## config.mk

```make
export PLATFORM = asap7
export DESIGN_NAME = ftile_xcvr_reset_responder_flat
export DESIGN_NICKNAME = d
export VERILOG_FILES = /design/src/rtl/ftile_xcvr_reset_responder_if.sv /design/src/rtl/ftile_xcvr_reset_responder.sv /design/src/flat_wrapper.sv
export SDC_FILE = /design/constraint.sdc
export NUM_CORES = 1
export LEC_CHECK = 0
export ABC_CLOCK_PERIOD_IN_PS = 250
export BUFFER_PORTS_ARGS = -buffer_cell BUFx3_ASAP7_75t_R
export CORE_UTILIZATION = 56
export CORNER = BC
export DETAILED_ROUTE_END_ITERATION = 10
export PLACE_DENSITY = 0.86
export SLEW_MARGIN = 30
export SYNTH_ARGS = -nofsm -noshare
export SYNTH_HDL_FRONTEND = slang
export SYNTH_SLANG_ARGS = --single-unit
```

## constraint.sdc

```tcl
# times in ps, capacitances in fF
create_clock -name clk -period 250 [get_ports clk]
set_input_delay 0 -clock clk [delete_from_list [all_inputs] [get_ports clk]]
set_output_delay 0 -clock clk [all_outputs]
set_load 2 [all_outputs]
```

## src/rtl/ftile_xcvr_reset_responder_if.sv

```systemverilog
// ---------------------------------------------------------------------------
// ftile_xcvr_reset_responder_if
//
// Reset/ready conduit between a reset controller and a transceiver
// (or its behavioural stand-in).
//
// Signals
//   tx_pll_locked, rx_signal_detect : physical status into the responder
//   tx_reset, rx_reset              : reset requests from the controller
//   tx_reset_ack, rx_reset_ack      : reset acknowledges
//   tx_ready, rx_ready              : datapath ready
//   rx_is_lockedtoref/_lockedtodata : CDR lock status
//   tx_reset_cnt, rx_reset_cnt      : saturating request rising-edge counts
//   rx_loss_cnt                     : saturating signal-loss drop count
//   proto_err                       : sticky early-withdrawal flag
//
// Modports
//   master : controller side (drives requests and physical status)
//   slave  : responder side (drives acks, ready, lock status and counters)
// ---------------------------------------------------------------------------
interface ftile_xcvr_reset_responder_if #(
  parameter int CNT_W = 8
);
  logic             tx_pll_locked;
  logic             rx_signal_detect;
  logic             tx_reset;
  logic             tx_reset_ack;
  logic             tx_ready;
  logic             rx_reset;
  logic             rx_reset_ack;
  logic             rx_ready;
  logic             rx_is_lockedtoref;
  logic             rx_is_lockedtodata;
  logic [CNT_W-1:0] tx_reset_cnt;
  logic [CNT_W-1:0] rx_reset_cnt;
  logic [CNT_W-1:0] rx_loss_cnt;
  logic             proto_err;

  modport master (
    output tx_pll_locked, rx_signal_detect, tx_reset, rx_reset,
    input  tx_reset_ack, tx_ready, rx_reset_ack, rx_ready,
           rx_is_lockedtoref, rx_is_lockedtodata,
           tx_reset_cnt, rx_reset_cnt, rx_loss_cnt, proto_err
  );

  modport slave (
    input  tx_pll_locked, rx_signal_detect, tx_reset, rx_reset,
    output tx_reset_ack, tx_ready, rx_reset_ack, rx_ready,
           rx_is_lockedtoref, rx_is_lockedtodata,
           tx_reset_cnt, rx_reset_cnt, rx_loss_cnt, proto_err
  );
endinterface

```

## src/rtl/ftile_xcvr_reset_responder.sv

```systemverilog
// ---------------------------------------------------------------------------
// ftile_xcvr_reset_responder
//
// Behavioural transceiver-side responder for the F-tile reset/ready
// conduit. Acknowledges TX/RX reset requests after ACK_DELAY, raises
// tx_ready after TX_READY_DELAY cycles of continuous PLL lock, walks the RX
// side through lock-to-reference (LTR_DELAY) and lock-to-data (LTD_DELAY of
// continuous signal detect), and keeps saturating event counters plus a
// sticky protocol-error flag. TX and RX sides run independently.
//
// Ports
//   clk   : single clock
//   reset : synchronous, active-high; clears every output and both FSMs
//   xcvr  : conduit (slave modport), see ftile_xcvr_reset_responder_if
// ---------------------------------------------------------------------------
module ftile_xcvr_reset_responder #(
  parameter int ACK_DELAY      = 4,
  parameter int TX_READY_DELAY = 16,
  parameter int LTR_DELAY      = 8,
  parameter int LTD_DELAY      = 32,
  parameter int CNT_W          = 8
) (
  input  logic                          clk,
  input  logic                          reset,
  ftile_xcvr_reset_responder_if.slave   xcvr
);

  localparam logic [2:0] TX_NOTREADY = 3'd0;
  localparam logic [2:0] TX_ACK_WAIT = 3'd1;
  localparam logic [2:0] TX_ACKED    = 3'd2;
  localparam logic [2:0] TX_RELEASE  = 3'd3;
  localparam logic [2:0] TX_READY    = 3'd4;

  localparam logic [2:0] RX_NOTREADY  = 3'd0;
  localparam logic [2:0] RX_ACK_WAIT  = 3'd1;
  localparam logic [2:0] RX_ACKED     = 3'd2;
  localparam logic [2:0] RX_LOCK_REF  = 3'd3;
  localparam logic [2:0] RX_LOCK_DATA = 3'd4;
  localparam logic [2:0] RX_READY     = 3'd5;

  localparam int TX_MAX = (ACK_DELAY > TX_READY_DELAY) ? ACK_DELAY : TX_READY_DELAY;
  localparam int RX_M1  = (ACK_DELAY > LTR_DELAY) ? ACK_DELAY : LTR_DELAY;
  localparam int RX_MAX = (RX_M1 > LTD_DELAY) ? RX_M1 : LTD_DELAY;
  localparam int TX_CW  = $clog2(TX_MAX + 1);
  localparam int RX_CW  = $clog2(RX_MAX + 1);

  localparam logic [TX_CW-1:0] TX_ACK_LAST = TX_CW'(ACK_DELAY - 1);
  localparam logic [TX_CW-1:0] TX_RDY_LAST = TX_CW'(TX_READY_DELAY - 1);
  localparam logic [RX_CW-1:0] RX_ACK_LAST = RX_CW'(ACK_DELAY - 1);
  localparam logic [RX_CW-1:0] RX_LTR_LAST = RX_CW'(LTR_DELAY - 1);
  localparam logic [RX_CW-1:0] RX_LTD_LAST = RX_CW'(LTD_DELAY - 1);

  // Counters stick at all-ones instead of wrapping.
  function automatic logic [CNT_W-1:0] sat_inc(input logic [CNT_W-1:0] v);
    return (&v) ? v : v + 1'b1;
  endfunction

  logic [2:0]       tx_state, tx_state_nxt;
  logic [TX_CW-1:0] tx_cnt, tx_cnt_nxt;
  logic             tx_err_set;
  logic [2:0]       rx_state, rx_state_nxt;
  logic [RX_CW-1:0] rx_cnt, rx_cnt_nxt;
  logic             rx_err_set;
  logic             rx_loss_evt;

  logic             tx_reset_p1, rx_reset_p1;
  logic             tx_reset_ack_r, tx_ready_r;
  logic             rx_reset_ack_r, rx_ready_r, rx_ltr_r, rx_ltd_r;
  logic [CNT_W-1:0] tx_reset_cnt_r, rx_reset_cnt_r, rx_loss_cnt_r;
  logic             proto_err_r;

  // TX next-state. A new request always restarts the handshake, even from
  // RELEASE/READY; withdrawal during ACK_WAIT is flagged and skips the ack.
  always_comb begin
    tx_state_nxt = tx_state;
    tx_cnt_nxt   = tx_cnt;
    tx_err_set   = 1'b0;
    case (tx_state)
      TX_NOTREADY: begin
        if (xcvr.tx_reset) begin
          tx_state_nxt = TX_ACK_WAIT;
          tx_cnt_nxt   = '0;
        end
      end
      TX_ACK_WAIT: begin
        if (!xcvr.tx_reset) begin
          tx_state_nxt = TX_RELEASE;
          tx_cnt_nxt   = '0;
          tx_err_set   = 1'b1;
        end else if (tx_cnt == TX_ACK_LAST) begin
          tx_state_nxt = TX_ACKED;
          tx_cnt_nxt   = '0;
        end else begin
          tx_cnt_nxt   = tx_cnt + 1'b1;
        end
      end
      TX_ACKED: begin
        if (!xcvr.tx_reset) begin
          tx_state_nxt = TX_RELEASE;
          tx_cnt_nxt   = '0;
        end
      end
      TX_RELEASE: begin
        if (xcvr.tx_reset) begin
          tx_state_nxt = TX_ACK_WAIT;
          tx_cnt_nxt   = '0;
        end else if (!xcvr.tx_pll_locked) begin
          // Lock must be continuous: any drop restarts the qualification.
          tx_cnt_nxt   = '0;
        end else if (tx_cnt == TX_RDY_LAST) begin
          tx_state_nxt = TX_READY;
          tx_cnt_nxt   = '0;
        end else begin
          tx_cnt_nxt   = tx_cnt + 1'b1;
        end
      end
      TX_READY: begin
        if (xcvr.tx_reset) begin
          tx_state_nxt = TX_ACK_WAIT;
          tx_cnt_nxt   = '0;
        end else if (!xcvr.tx_pll_locked) begin
          tx_state_nxt = TX_RELEASE;
          tx_cnt_nxt   = '0;
        end
      end
      default: begin
        tx_state_nxt = TX_NOTREADY;
        tx_cnt_nxt   = '0;
      end
    endcase
  end

  // RX next-state. A request preempts any lock progress; signal loss in
  // READY falls back to LOCK_DATA and is counted.
  always_comb begin
    rx_state_nxt = rx_state;
    rx_cnt_nxt   = rx_cnt;
    rx_err_set   = 1'b0;
    rx_loss_evt  = 1'b0;
    case (rx_state)
      RX_NOTREADY: begin
        if (xcvr.rx_reset) begin
          rx_state_nxt = RX_ACK_WAIT;
          rx_cnt_nxt   = '0;
        end
      end
      RX_ACK_WAIT: begin
        if (!xcvr.rx_reset) begin
          rx_state_nxt = RX_LOCK_REF;
          rx_cnt_nxt   = '0;
          rx_err_set   = 1'b1;
        end else if (rx_cnt == RX_ACK_LAST) begin
          rx_state_nxt = RX_ACKED;
          rx_cnt_nxt   = '0;
        end else begin
          rx_cnt_nxt   = rx_cnt + 1'b1;
        end
      end
      RX_ACKED: begin
        if (!xcvr.rx_reset) begin
          rx_state_nxt = RX_LOCK_REF;
          rx_cnt_nxt   = '0;
        end
      end
      RX_LOCK_REF: begin
        if (xcvr.rx_reset) begin
          rx_state_nxt = RX_ACK_WAIT;
          rx_cnt_nxt   = '0;
        end else if (rx_cnt == RX_LTR_LAST) begin
          rx_state_nxt = RX_LOCK_DATA;
          rx_cnt_nxt   = '0;
        end else begin
          rx_cnt_nxt   = rx_cnt + 1'b1;
        end
      end
      RX_LOCK_DATA: begin
        if (xcvr.rx_reset) begin
          rx_state_nxt = RX_ACK_WAIT;
          rx_cnt_nxt   = '0;
        end else if (!xcvr.rx_signal_detect) begin
          rx_cnt_nxt   = '0;
        end else if (rx_cnt == RX_LTD_LAST) begin
          rx_state_nxt = RX_READY;
          rx_cnt_nxt   = '0;
        end else begin
          rx_cnt_nxt   = rx_cnt + 1'b1;
        end
      end
      RX_READY: begin
        if (xcvr.rx_reset) begin
          rx_state_nxt = RX_ACK_WAIT;
          rx_cnt_nxt   = '0;
        end else if (!xcvr.rx_signal_detect) begin
          rx_state_nxt = RX_LOCK_DATA;
          rx_cnt_nxt   = '0;
          rx_loss_evt  = 1'b1;
        end
      end
      default: begin
        rx_state_nxt = RX_NOTREADY;
        rx_cnt_nxt   = '0;
      end
    endcase
  end

  // Ack follows the current state (one edge after entering ACKED); ready and
  // lock flags follow the next state so they move on the transition edge.
  always_ff @(posedge clk) begin
    if (reset) begin
      tx_state       <= TX_NOTREADY;
      tx_cnt         <= '0;
      rx_state       <= RX_NOTREADY;
      rx_cnt         <= '0;
      tx_reset_p1    <= 1'b0;
      rx_reset_p1    <= 1'b0;
      tx_reset_ack_r <= 1'b0;
      tx_ready_r     <= 1'b0;
      rx_reset_ack_r <= 1'b0;
      rx_ready_r     <= 1'b0;
      rx_ltr_r       <= 1'b0;
      rx_ltd_r       <= 1'b0;
      tx_reset_cnt_r <= '0;
      rx_reset_cnt_r <= '0;
      rx_loss_cnt_r  <= '0;
      proto_err_r    <= 1'b0;
    end else begin
      tx_state       <= tx_state_nxt;
      tx_cnt         <= tx_cnt_nxt;
      rx_state       <= rx_state_nxt;
      rx_cnt         <= rx_cnt_nxt;
      tx_reset_p1    <= xcvr.tx_reset;
      rx_reset_p1    <= xcvr.rx_reset;
      tx_reset_ack_r <= (tx_state == TX_ACKED) && xcvr.tx_reset;
      tx_ready_r     <= (tx_state_nxt == TX_READY);
      rx_reset_ack_r <= (rx_state == RX_ACKED) && xcvr.rx_reset;
      rx_ltr_r       <= (rx_state_nxt == RX_LOCK_DATA) || (rx_state_nxt == RX_READY);
      rx_ltd_r       <= (rx_state_nxt == RX_READY);
      rx_ready_r     <= (rx_state_nxt == RX_READY);
      if (xcvr.tx_reset && !tx_reset_p1) tx_reset_cnt_r <= sat_inc(tx_reset_cnt_r);
      if (xcvr.rx_reset && !rx_reset_p1) rx_reset_cnt_r <= sat_inc(rx_reset_cnt_r);
      if (rx_loss_evt)                   rx_loss_cnt_r  <= sat_inc(rx_loss_cnt_r);
      proto_err_r    <= proto_err_r | tx_err_set | rx_err_set;
    end
  end

  assign xcvr.tx_reset_ack       = tx_reset_ack_r;
  assign xcvr.tx_ready           = tx_ready_r;
  assign xcvr.rx_reset_ack       = rx_reset_ack_r;
  assign xcvr.rx_ready           = rx_ready_r;
  assign xcvr.rx_is_lockedtoref  = rx_ltr_r;
  assign xcvr.rx_is_lockedtodata = rx_ltd_r;
  assign xcvr.tx_reset_cnt       = tx_reset_cnt_r;
  assign xcvr.rx_reset_cnt       = rx_reset_cnt_r;
  assign xcvr.rx_loss_cnt        = rx_loss_cnt_r;
  assign xcvr.proto_err          = proto_err_r;

endmodule

```

## src/flat_wrapper.sv

```systemverilog
// flat-port wrapper written by rule: the top's interface ports become plain ports
module ftile_xcvr_reset_responder_flat 
#(
  parameter int ACK_DELAY      = 4,
  parameter int TX_READY_DELAY = 16,
  parameter int LTR_DELAY      = 8,
  parameter int LTD_DELAY      = 32,
  parameter int CNT_W          = 8
)
  (clk, reset, xcvr_tx_pll_locked, xcvr_rx_signal_detect, xcvr_tx_reset, xcvr_rx_reset, xcvr_tx_reset_ack, xcvr_tx_ready, xcvr_rx_reset_ack, xcvr_rx_ready, xcvr_rx_is_lockedtoref, xcvr_rx_is_lockedtodata, xcvr_tx_reset_cnt, xcvr_rx_reset_cnt, xcvr_rx_loss_cnt, xcvr_proto_err);
  ftile_xcvr_reset_responder_if #(.CNT_W(CNT_W)) xcvr_i ();
  input  logic clk;
  input  logic reset;
  input wire logic [$bits(xcvr_i.tx_pll_locked)-1:0] xcvr_tx_pll_locked;
  input wire logic [$bits(xcvr_i.rx_signal_detect)-1:0] xcvr_rx_signal_detect;
  input wire logic [$bits(xcvr_i.tx_reset)-1:0] xcvr_tx_reset;
  input wire logic [$bits(xcvr_i.rx_reset)-1:0] xcvr_rx_reset;
  output wire logic [$bits(xcvr_i.tx_reset_ack)-1:0] xcvr_tx_reset_ack;
  output wire logic [$bits(xcvr_i.tx_ready)-1:0] xcvr_tx_ready;
  output wire logic [$bits(xcvr_i.rx_reset_ack)-1:0] xcvr_rx_reset_ack;
  output wire logic [$bits(xcvr_i.rx_ready)-1:0] xcvr_rx_ready;
  output wire logic [$bits(xcvr_i.rx_is_lockedtoref)-1:0] xcvr_rx_is_lockedtoref;
  output wire logic [$bits(xcvr_i.rx_is_lockedtodata)-1:0] xcvr_rx_is_lockedtodata;
  output wire logic [$bits(xcvr_i.tx_reset_cnt)-1:0] xcvr_tx_reset_cnt;
  output wire logic [$bits(xcvr_i.rx_reset_cnt)-1:0] xcvr_rx_reset_cnt;
  output wire logic [$bits(xcvr_i.rx_loss_cnt)-1:0] xcvr_rx_loss_cnt;
  output wire logic [$bits(xcvr_i.proto_err)-1:0] xcvr_proto_err;
  assign xcvr_i.tx_pll_locked = xcvr_tx_pll_locked;
  assign xcvr_i.rx_signal_detect = xcvr_rx_signal_detect;
  assign xcvr_i.tx_reset = xcvr_tx_reset;
  assign xcvr_i.rx_reset = xcvr_rx_reset;
  assign xcvr_tx_reset_ack = xcvr_i.tx_reset_ack;
  assign xcvr_tx_ready = xcvr_i.tx_ready;
  assign xcvr_rx_reset_ack = xcvr_i.rx_reset_ack;
  assign xcvr_rx_ready = xcvr_i.rx_ready;
  assign xcvr_rx_is_lockedtoref = xcvr_i.rx_is_lockedtoref;
  assign xcvr_rx_is_lockedtodata = xcvr_i.rx_is_lockedtodata;
  assign xcvr_tx_reset_cnt = xcvr_i.tx_reset_cnt;
  assign xcvr_rx_reset_cnt = xcvr_i.rx_reset_cnt;
  assign xcvr_rx_loss_cnt = xcvr_i.rx_loss_cnt;
  assign xcvr_proto_err = xcvr_i.proto_err;
  ftile_xcvr_reset_responder #(.ACK_DELAY(ACK_DELAY), .TX_READY_DELAY(TX_READY_DELAY), .LTR_DELAY(LTR_DELAY), .LTD_DELAY(LTD_DELAY), .CNT_W(CNT_W)) u_core (.clk(clk), .reset(reset), .xcvr(xcvr_i));
endmodule
```

### Word-level counts from Yosys, hierarchy flattened

Cells that the tools add are included.

* input bits: 6
* register bits after elaboration: 49
* output and inout bits: 31

* equal/unequal tests: 23
* multiplexer cells: 51
* bitwise gates (word level): 5
* reduce and logical (&&, ||, !) cells: 17
* add/sub/neg operators: 5

Operator list (count)
* 6-bit 2-to-1 mux: 11
* 3-bit 2-to-1 mux: 20
* 5-bit 2-to-1 mux: 9
* 6-bit one-hot mux with 6 select lines: 1
* 5-bit one-hot mux with 5 select lines: 1
* 8-bit by 1-bit adder with 8-bit output, second input constant: 3
* 8-bit AND reduction: 3
* 3-bit == test, second input constant: 6
* 3-bit one-hot mux with 6 select lines: 1
* 3-bit one-hot mux with 5 select lines: 1
* 3-bit by 2-bit == test with 1-bit output, second input constant: 4
* 2-bit inequality test, second input constant: 4
* 1-bit 2-to-1 mux: 7
* 6-bit by 1-bit adder with 6-bit output, second input constant: 1
* 3-bit by 1-bit == test with 1-bit output, second input constant: 2
* 6-bit by 2-bit == test with 1-bit output, second input constant: 1
* 6-bit by 3-bit == test with 1-bit output, second input constant: 1
* 6-bit by 5-bit == test with 1-bit output, second input constant: 1
* 3-bit logical NOT: 2
* 3-bit inequality test, second input constant: 2
* 2-bit AND reduction: 3
* 3-bit AND reduction: 2
* 5-bit by 1-bit adder with 5-bit output, second input constant: 1
* 5-bit by 2-bit == test with 1-bit output, second input constant: 1
* 6 further kinds: 13

### Longest topological paths before layout

Gate-level depths: netlist of the first run.

* depth in word-level cells: 7
* mapped depth: 7

### Worst setup path before layout of the first run

Ideal clock, no wire load.

* kind: reg2reg
* from: reg u_core.rx_reset_cnt_r[0] (netlist: u_core.xcvr.rx_reset_cnt[0])
* to: reg u_core.rx_reset_cnt_r[3] (netlist: u_core.xcvr.rx_reset_cnt[3])
* stages on the path, launching flop included: 7
* library setup time: 14.9 ps
* data required time: 235.1 ps
* path slack: 54.1 ps
* arrival time: 181.0 ps
* period minus slack after synthesis: 195.9 ps
* cells stage by stage: DFFHQNx1 > BUFx6f > OR4x1 > OR5x1 > AND5x1 > XNOR2x2 > AND2x4

* cells in the longest elaborated chain, start to end: 3
* elaborated cells between the ends (all ways): 4

Ends and longest elaborated chain
* start, declared: RTL line ftile_xcvr_reset_responder.sv:69 `logic [CNT_W-1:0] tx_reset_cnt_r, rx_reset_cnt_r, rx_loss_cnt_r;`
* start signal, assigned: RTL line ftile_xcvr_reset_responder.sv:240 `if (xcvr.rx_reset && !rx_reset_p1) rx_reset_cnt_r <= sat_inc(rx_reset_cnt_r);`
* branches (longest 3 deep; another with 8-bit by 1-bit adder with 8-bit output)

Several ways; the timed one is not identified.
A chain may end at the register's enable or synchronous reset.

### Worst setup path after layout of the first run

Ends and elaborated chain as after synthesis.

==> metrics.yaml, run 1 <==
cts:
  numCtsBuffers: 5
  h-tree-depth: 2
  cts_tree: "built"
  clk_latency_ps: 42
  clkSinkCount: 47
  clkTransAtPathRegs_ps: 33
  cts_resized: 0
  clock-root-buffer: "BUFx2"
  clock_path_buffers: 2
  cts_setup_buffers: 0
synth:
  ys_seq_elements: 47
  yosysWarnings: 1
  synth_most_common_cell: "INVx1"
  synthCells: 309
  synthTopCellsByCount: "INVx1 (52), DFFHQNx1 (47), AND3x1 (19), AND2x2 (18), BUFx2 (15)"
  yosys-top-cells-area: "DFFHQNx1 (36%), INVx1 (6.0%), AND3x1 (4.4%), AND2x2 (4.1%), XNOR2x2 (3.8%)"
  synth_area_sq_um: 38.0
  synthesis.nets: 315
  synth-seq-area-share: 0.361
  syn_avg_cell_area_sq_um: 0.123
  async_flop_share: 0
  ys_types: 34
  synth_top_area_frac: 0.361
  yosysTopAreaCell: "DFFHQNx1"
  synth_ff_type: "DFFHQNx1"
power_and_ir_drop:
  finalPower_uw: 617
  p_sw_frac: 0.282
  combPwrFrac: 0.197
  p_int_uw: 443
  ir_drop_mv: 6.33
  cellPowerDensity_nw_per_um2: 14200
  leakagePower_uw: 0.0274
  power_frac_clock: 0.297
  pwr-share-seq: 0.506
  p_sw_uw: 174
route:
  wirelength_um: 642
  wl_per_cell_um: 1.57
  drtPass1Iterations: 4
  drtAntennaViolNets: 0
  drt_iter0_drc: 99
  vias_per_cell: 6.99
  drcViolationCount: 0
  vias: 2865
placement:
  dp_hpwl_um: 458
  globalplace.congestion: 0.557
  placed_cells: 391
  portBuffers: 36
timing:
  setup_violations: 0
  fin_crit_ps: 208
  maxSlewViolCount: 0
  relSlewSlack: 0.804
  fin_crit_sh: 0.831
  skew_ps: 4.20
  finalSetupTns_ps: 0
  fmax_mhz: 4820
  worst_pin_slew_ps: 62.9
  hold_viol: 0
  rsz0062_at_grt: "no"
layout:
  fin_cells: 410
  drive_gt1_frac: 0.337
  num-nets-final: 355
  fin_util: 0.655
  n_fill_cell: 343
  n_antenna_cell: 0
  area_growth_pct: 14.7
floorplanning:
  die_x_um: 10.2
  ioPinCount: 37
  start_util: 0.571
  dieArea_sq_um: 105
  die_h_um: 10.2
  num_rows: 30
  core_sq_um: 66.5
critical_path:
  arrival_ps: 244
  endpoint_kind: "flop"
  cp-start-kind: "flop"
  cp_max_fo: 6
  critPathKind: "reg2reg"
  critPathRequiredTime_ps: 287
global_route:
  grt_max_degree: 26
  grt_pass1_wl_um: 1080
  grt-ovfl-total: 0
  track_usage: 0.0788
  grt_pass1_vias: 2571
worst_hold_path:
  hold_path_class: "in2reg"
run:
  maxCapViolCount: 0
run_status:
  run_status: "completed"
-- layer usage --
metal  wire [um]  GRT usage
M2           246      0.180
M5            25     0.0250
M3           307      0.155
M7             0          0
M6             0          0
M4            63     0.0228
-- layout make-up --
type	count	area [sq um]	share of cell area
Tap cell	60	1.75	0.0402
Timing Repair Buffer	49	4.13	0.0947
Sequential cell	47	13.7	0.315
Multi-Input combinational cell	193	20.7	0.475
Clock buffer	6	0.802	0.0184
Clock inverter	2	0.146	0.00335
Inverter	53	2.33	0.0535
-- kinds of logic after synthesis --
group | after synthesis | synth area share
AO/OA/AOI/OAI | 66 | 0.203
flip-flops | 47 | 0.361
buffers and inverters | 69 | 0.0940
XOR/XNOR | 12 | 0.0511
AND/OR/NAND/NOR | 115 | 0.291
-- sequential cells by signal, summed over array words and instances, names as in the netlist, 2 cells and up --
register	cells
u_core.xcvr.rx_loss_cnt	8
u_core.xcvr.rx_reset_cnt	8
u_core.xcvr.tx_reset_cnt	8
u_core.rx_cnt	6
u_core.tx_cnt	5
u_core.tx_state	3
u_core.rx_state	2
-- worst paths after layout --
kind	slack [ps]	start	to	cells after the start
worst max-delay path	42	u_core.xcvr.rx_reset_cnt[0]$_SDFFE_PP0P_	u_core.xcvr.rx_reset_cnt[3]$_SDFFE_PP0P_	5
worst min-delay path	2	reset	u_core.xcvr.tx_reset_cnt[4]$_SDFFE_PP0P_	5
worst max register to register	42	u_core.xcvr.rx_reset_cnt[0]$_SDFFE_PP0P_	u_core.xcvr.rx_reset_cnt[3]$_SDFFE_PP0P_	5
worst min register to register	40	u_core.xcvr.tx_reset_cnt[7]$_SDFFE_PP0P_	u_core.xcvr.tx_reset_cnt[7]$_SDFFE_PP0P_	1
-- power by group through the flow --
stage                     logic [uW]  clock network [uW]  registers, uW
after floorplan                  116                   0            313
after global placement           116                   0            323
after detailed placement         117                   0            323
after CTS                        121                 186            312
after global routing             126                 195            313
final                            122                 183            312
-- stage by stage --
step	area, sq um	hold slack, ps	worst slack (ps)
after detailed placement	41.8	22.1	41.8
after global routing	43.6	0.149	37.9
final	43.6	1.70	42.3
after CTS	43.5	0.426	43.8
after global placement	41.8	21.7	43.8
after floorplan	38.0	14.9	54.1
-- critical path, stage by stage, from the launching register on --
cell and delay (ps):
DFFHQNx1 58, OR4x1 40, OR5x1 45, AND5x1 25, XNOR2x2 21, AND2x4 13
-- timing repair --
action,in CTS,in global routing
hold endpoints to repair,26,1
endpoints found under the setup margin,0,0
hold buffers,10,1
-- cells in the final DEF, fill, tap and decap left out, drive strengths merged, types with 8 or more instances in the layout --
master  instances
INV            55
BUF            55
DFFHQN         47
AND2           20
AND3           19
OA21           14
NAND2          13
OR4            13
NOR2           12
AO21           12
OR3            10
XNOR2          10
AND4            9
OR5             8
AOI21           8
OAI21           8
No activity file was read; power rests on OpenSTA's default activity.
==> run 2: changes to the inputs <==
- ABC_AREA: not set -> 1
- ABC_CLOCK_PERIOD_IN_PS: 250 -> 190
- CORE_UTILIZATION: 56 -> 53
- PLACE_DENSITY: 0.86 -> 0.85
- clock period: 250 -> 190 ps (I/O delays scaled with it)
==> run 2 against run 1 <==
- the flow now finishes with violations (negative hold slack)
- sequential share of layout area is 4.4 points lower
- synthesized cell count rose by 17%
- register-to-register slack worse by 35 ps
- count of clock-buffer cells in the layout up 1
- clock skew rose by 0.21 ps
- largest power group unchanged
==> metrics.yaml, run 2 <==
run_status:
  run_status: "finished with violations"  # was completed
  violations: "negative hold slack"
timing:
  relSlewSlack: 0.618  # was 0.804
  fin_crit_sh: 0.962  # was 0.831
  hold_viol: 1  # was 0
  whs_ps: -0.0619  # was 1.70 ps
  setup_violations: 0  # unchanged
  maxSlewViolCount: 0  # unchanged
  rsz0062_at_grt: "no"  # unchanged
  fin_crit_ps: 183  # was 208 ps
  fmax_mhz: 5470  # was 4820 MHz
  skew_ps: 4.40  # was 4.20 ps
  worst_slack_ps: 7.29  # was 42.3 ps
  finalSetupTns_ps: 0  # unchanged
  worst_pin_slew_ps: 122  # was 62.9 ps
global_route:
  grt_max_degree: 31  # was 26
  grtUsagem2: 0.163  # was 0.180
  busiest_layer: "M2"  # unchanged
  grt_pass1_wl_um: 1220  # was 1080 um
  grt-ovfl-total: 0  # unchanged
  track_usage: 0.0739  # was 0.0788
  grtUsagem3: 0.155  # about the same
  m4_usage: 0.0187  # was 0.0228
  grt_pass1_vias: 2938  # was 2,571
synth:
  yosysTopAreaCell: "DFFHQNx1"  # unchanged
  synthCells: 361  # was 309
  synth_most_common_cell: "INVx1"  # unchanged
  yosysWarnings: 1  # unchanged
  ys_types: 29  # was 34
  synthTopCellsByCount: "INVx1 (60), DFFHQNx1 (47), NAND2x1 (41), AOI21x1 (35), OAI21x1 (32)"  # was INVx1 (52), DFFHQNx1 (47), AND3x1 (19), AND2x2 (18), BUFx2 (15)
  synth_ff_type: "DFFHQNx1"  # unchanged
  synth_top_area_frac: 0.314  # was 0.361
  synth-seq-area-share: 0.314  # was 0.361
  syn_avg_cell_area_sq_um: 0.121  # was 0.123 sq um
  yosys-top-cells-area: "DFFHQNx1 (31%), AOI21x1 (9.4%), OAI21x1 (8.6%), NAND2x1 (8.2%), XOR2x2 (6.3%)"  # was DFFHQNx1 (36%), INVx1 (6.0%), AND3x1 (4.4%), AND2x2 (4.1%), XNOR2x2 (3.8%)
  synth_area_sq_um: 43.6  # was 38.0 sq um
  ys_seq_elements: 47  # unchanged
  async_flop_share: 0  # unchanged
  synthesis.nets: 367  # was 315
floorplanning:
  ioPinCount: 37  # unchanged
  start_util: 0.543  # was 0.571
  num_rows: 33  # was 30
  die_x_um: 11.1  # was 10.2 um
  core_sq_um: 80.4  # was 66.5 sq um
  die_h_um: 11.1  # was 10.2 um
  dieArea_sq_um: 123  # was 105 sq um
layout:
  multi_input_area_sq_um: 26.3  # was 20.7 sq um
  final_common_cell: "INVx1"  # unchanged
  num-nets-final: 420  # was 355
  area_growth_pct: 16.2  # was 14.7%
  drive_gt1_frac: 0.296  # was 0.337
  n_fill_cell: 416  # was 343
  fin_cells: 481  # was 410
  final_cell_mix: "INVx1 (60), BUFx3 (47), DFFHQNx1 (46)"  # was INVx1 (52), DFFHQNx1 (47), BUFx3 (38)
  regArea_sq_um: 13.7  # about the same
  n_antenna_cell: 0  # unchanged
route:
  vias_per_cell: 6.10  # was 6.99
  drtPass1Iterations: 2  # was 4
  wl_per_cell_um: 1.47  # was 1.57 um
  drtAntennaViolNets: 0  # unchanged
  wirelength_um: 705  # was 642 um
  drt_iter0_drc: 35  # was 99
  drcViolationCount: 0  # unchanged
  vias: 2934  # was 2,865
worst_hold_path:
  min_path_cells: 3  # was 5
  hold_path_class: "in2reg"  # unchanged
  min-delay-start: "reset"  # unchanged
  whs_endpoint: "u_core.rx_cnt[0]$_SDFFE_PP0P_"  # was u_core.xcvr.tx_reset_cnt[4]$_SDFFE_PP0P_
cts:
  clk_latency_ps: 43  # was 42 ps
  cts_tree: "built"  # unchanged
  cts_resized: 0  # unchanged
  hold_buffers: 7  # was 10
  clock_path_buffers: 2  # unchanged
  clock-root-buffer: "BUFx2"  # unchanged
  cts_setup_buffers: 0  # unchanged
  h-tree-depth: 2  # unchanged
  numCtsBuffers: 5  # unchanged
  clkSinkCount: 47  # unchanged
  clkTransAtPathRegs_ps: 34  # was 33 ps
placement:
  dp_slack_ps: 2.47  # was 41.8 ps
  dp_hpwl_um: 560  # was 458 um
  placed_cells: 466  # was 391
  portBuffers: 36  # unchanged
  globalplace.congestion: 0.532  # was 0.557
power_and_ir_drop:
  ir_drop_mv: 4.51  # was 6.33 mV
  cellPowerDensity_nw_per_um2: 16100  # was 14,200 nW/um^2
  leakagePower_uw: 0.0331  # was 0.0274 uW
critical_path:
  critPathLaunch: "u_core.xcvr.rx_loss_cnt[1]$_SDFFE_PP0P_"  # was u_core.xcvr.rx_reset_cnt[0]$_SDFFE_PP0P_
  endpoint_kind: "flop"  # unchanged
  cp-start-kind: "flop"  # unchanged
  cp_max_fo: 9  # was 6
  reg2reg_depth: 9  # was 5
  rrSetupSlack_ps: 7  # was 42 ps
  critPathKind: "reg2reg"  # unchanged
  arrival_ps: 225  # was 244 ps
  critPathRequiredTime_ps: 232  # was 287 ps
  r2r-start: "u_core.xcvr.rx_loss_cnt[1]$_SDFFE_PP0P_"  # was u_core.xcvr.rx_reset_cnt[0]$_SDFFE_PP0P_
  reg2reg_to: "u_core.xcvr.rx_loss_cnt[0]$_SDFFE_PP0P_"  # was u_core.xcvr.rx_reset_cnt[3]$_SDFFE_PP0P_
run:
  maxCapViolCount: 0  # unchanged
==> run 2: cell families after synthesis <==
group,share of synthesized area
xor gates and xnor gates,0.0702
DFF,0.314
AOI/OAI and AO/OA,0.236
buffers and inverters,0.0839
and+or+nand+nor,0.296
==> run 2: worst max-delay path, cell delays in order (launching register included) <==
cell,delay [ps]
DFFHQNx1,53
NOR2x2,17
NAND2x2,16
NOR2x2,12
NAND2x2,13
NOR2x2,11
AOI21x1,11
BUFx6f,18
XOR2x1,21
NOR2x2,8
==> run 2: layout make-up <==
class                      count  area share
multi-input combinational    241       0.518
sequential                    47       0.271
tap                           66      0.0380
inverter                      64      0.0592
clock inverter                 1     0.00201
timing repair buffer          55      0.0940
clock buffer                   7      0.0181
==> run 2: metal layers <==
metal,wire length [um],part of all wire
M4,49,0.070
M2,278,0.39
M6,0,0
M3,361,0.51
M7,0,0
M5,16,0.023
==> run 2: how the worst max path moves through the flow <==
stage | slack, ps | cells past startpoint | endpoint
6_report | 7 | 9 | u_core.xcvr.rx_loss_cnt[0]$_SDFFE_PP0P_
5_1_grt | 1 | 9 | u_core.xcvr.rx_loss_cnt[0]$_SDFFE_PP0P_
4_1_cts | 7 | 9 | u_core.xcvr.rx_loss_cnt[0]$_SDFFE_PP0P_
3_5_place_dp | 2 | 9 | u_core.xcvr.rx_loss_cnt[0]$_SDFFE_PP0P_
3_3_place_gp | 8 | 10 | u_core.xcvr.rx_loss_cnt[6]$_SDFFE_PP0P_
2_1_floorplan | -5 | 9 | u_core.xcvr.rx_loss_cnt[3]$_SDFFE_PP0P_
==> run 2: through the flow <==
step	power, uW	utilization	cell area (sq um)
4_1_cts	821	0.631	50.7
3_3_place_gp	570	0.612	49.2
2_1_floorplan	545	-	43.6
6_report	817	0.631	50.7
5_1_grt	837	0.631	50.7
3_5_place_dp	571	0.612	49.2
==> run 2: where the power goes <==
part / internal (uW) / switching [uW] / total (uW)
sequential: 388 / 11.8 / 400
combinational: 67.7 / 92.0 / 160
clock: 124 / 134 / 258
total: 580 / 238 / 817
==> run 3: changes to the inputs <==
- ABC_CLOCK_PERIOD_IN_PS: 190 -> 220
- CORE_UTILIZATION: 53 -> 56
- clock period: 190 -> 220 ps (I/O delays scaled with it)
==> run 3 against run 2 <==
- the flow now finishes without violations
- maximum frequency down 11%
- sequential share of layout area grew 0.52 points
- non-clock buffer count decreased by 5
- utilization grew 2.6 points
- sequential power down 13%
- first-iteration DRC count is 51% higher
- largest cell class unchanged
- highest routed layer unchanged
==> metrics.yaml, run 3 (synthesized netlist as in run 2, its figures left out) <==
run_status:
  run_status: "completed"  # was finished with violations
critical_path:
  endpoint_kind: "flop"  # unchanged
  critPathLaunch: "u_core.xcvr.rx_is_lockedtoref$_SDFF_PP0_"  # was u_core.xcvr.rx_loss_cnt[1]$_SDFFE_PP0P_
  reg2reg_to: "u_core.xcvr.rx_loss_cnt[3]$_SDFFE_PP0P_"  # was u_core.xcvr.rx_loss_cnt[0]$_SDFFE_PP0P_
  reg2reg_depth: 9  # unchanged
  cp_max_fo: 9  # unchanged
  r2r-start: "u_core.xcvr.rx_is_lockedtoref$_SDFF_PP0_"  # was u_core.xcvr.rx_loss_cnt[1]$_SDFFE_PP0P_
  critPathRequiredTime_ps: 263  # was 232 ps
  arrival_ps: 248  # was 225 ps
  cp-start-kind: "flop"  # unchanged
  rrSetupSlack_ps: 15  # was 7 ps
  critPathKind: "reg2reg"  # unchanged
layout:
  n_fill_cell: 416  # unchanged
  multi_input_area_sq_um: 26.3  # unchanged
  num-nets-final: 415  # was 420
  final_cell_mix: "INVx1 (60), DFFHQNx1 (47), NAND2x1 (41)"  # was INVx1 (60), BUFx3 (47), DFFHQNx1 (46)
  n_antenna_cell: 0  # unchanged
  fin_util: 0.657  # was 0.631
  fin_cells: 474  # was 481
  final_common_cell: "INVx1"  # unchanged
  regArea_sq_um: 13.7  # about the same
  drive_gt1_frac: 0.285  # was 0.296
  area_growth_pct: 13.9  # was 16.2%
power_and_ir_drop:
  leakagePower_uw: 0.0316  # was 0.0331 uW
  ir_drop_mv: 3.58  # was 4.51 mV
  cellPowerDensity_nw_per_um2: 13000  # was 16,100 nW/um^2
  finalPower_uw: 644  # was 817 uW
route:
  drtPass1Iterations: 2  # unchanged
  vias: 2925  # was 2,934
  vias_per_cell: 6.17  # was 6.10
  wl_per_cell_um: 1.46  # was 1.47 um
  wirelength_um: 692  # was 705 um
  drtAntennaViolNets: 0  # unchanged
  drt_iter0_drc: 53  # was 35
  drcViolationCount: 0  # unchanged
timing:
  skew_ps: 4.69  # was 4.40 ps
  fmax_mhz: 4880  # was 5470 MHz
  rsz0062_at_grt: "no"  # unchanged
  hold_viol: 0  # was 1
  fin_crit_sh: 0.931  # was 0.962
  worst_pin_slew_ps: 115  # was 122 ps
  fin_crit_ps: 205  # was 183 ps
  setup_violations: 0  # unchanged
  worst_slack_ps: 15.1  # was 7.29 ps
  finalSetupTns_ps: 0  # unchanged
  relSlewSlack: 0.640  # was 0.618
  maxSlewViolCount: 0  # unchanged
global_route:
  grt_max_degree: 18  # was 31
  grt_pass1_vias: 2919  # was 2,938
  grt-ovfl-total: 0  # unchanged
  track_usage: 0.0802  # was 0.0739
  grt_pass1_wl_um: 1230  # was 1220 um
cts:
  clkTransAtPathRegs_ps: 36  # was 34 ps
  clk_latency_ps: 44  # was 43 ps
  cts_setup_buffers: 0  # unchanged
  numCtsBuffers: 5  # unchanged
  clock_path_buffers: 2  # unchanged
  cts_tree: "built"  # unchanged
  clock-root-buffer: "BUFx2"  # unchanged
  cts_resized: 0  # unchanged
  h-tree-depth: 2  # unchanged
  clkSinkCount: 47  # unchanged
placement:
  portBuffers: 36  # unchanged
  globalplace.congestion: 0.542  # was 0.532
  dp_slack_ps: 12.8  # was 2.47 ps
  placed_cells: 454  # was 466
  dp_hpwl_um: 549  # was 560 um
floorplanning:
  start_util: 0.577  # was 0.543
  die_h_um: 10.8  # was 11.1 um
  core_sq_um: 75.6  # was 80.4 sq um
  die_x_um: 10.8  # was 11.1 um
  ioPinCount: 37  # unchanged
  num_rows: 32  # was 33
  dieArea_sq_um: 117  # was 123 sq um
worst_hold_path:
  min_path_cells: 5  # was 3
  hold_path_class: "in2reg"  # unchanged
  whs_endpoint: "u_core.tx_cnt[4]$_SDFFE_PP0P_"  # was u_core.rx_cnt[0]$_SDFFE_PP0P_
  min-delay-start: "xcvr_tx_reset"  # was reset
run:
  maxCapViolCount: 0  # unchanged
run 3: worst max-delay path by stage:
stage	endpoint
after floorplan	u_core.xcvr.rx_loss_cnt[3]$_SDFFE_PP0P_
after global placement	u_core.xcvr.rx_loss_cnt[3]$_SDFFE_PP0P_
after detailed placement	u_core.xcvr.rx_loss_cnt[6]$_SDFFE_PP0P_
after CTS	u_core.xcvr.rx_loss_cnt[6]$_SDFFE_PP0P_
after global routing	u_core.xcvr.rx_loss_cnt[6]$_SDFFE_PP0P_
final	u_core.xcvr.rx_loss_cnt[3]$_SDFFE_PP0P_
run 3: through the flow:
| stage | hold slack (ps) | instance area [sq um] |
|---|---|---|
| final | 1.41 | 49.7 |
| after global routing | 1.54 | 49.7 |
| after CTS | 0.533 | 49.7 |
| after detailed placement | 23.1 | 48.2 |
| after global placement | 23.1 | 48.2 |
| after floorplan | 9.49 | 43.6 |
run 3: worst max-delay path, cell delays in order (launching register included):
cell      delay (ps)
DFFHQNx1          54
INVx3             13
NAND2x1           12
NOR2x1            12
AND3x1            22
INVx1              9
AOI21x1           39
INVx4             16
OAI21x1           16
NOR2x2             8
run 3: area by class of cell:
| class | instances | area share |
|---|---|---|
| Multi-Input combinational cell | 241 | 0.528 |
| Inverter | 64 | 0.0604 |
| Sequential cell | 47 | 0.276 |
| Timing Repair Buffer | 50 | 0.0845 |
| Clock buffer | 5 | 0.00734 |
| Tap cell | 64 | 0.0376 |
| Clock inverter | 3 | 0.00587 |
run 3: metal layers:
metal | wire (um) | global-route usage | up-vias
M7 | 0 | 0 | -
M6 | 0 | 0 | 0
M5 | 13 | 0.0206 | 0
M4 | 67 | 0.0287 | 19
M3 | 347 | 0.168 | 125
M2 | 263 | 0.171 | 1549
M1 | - | - | 1232
run 3: repair_timing:
item,CTS,global route
endpoints found under the hold margin,22,0
setup endpoints to repair,0,0
hold buffers,12,0
run 3: power breakdown:
part           internal, uW  switching [uW]  total [uW]
Combinational          56.5            77.5         134
Clock                  43.1             119         162
Sequential              335            12.6         348
Total                   435             209         644
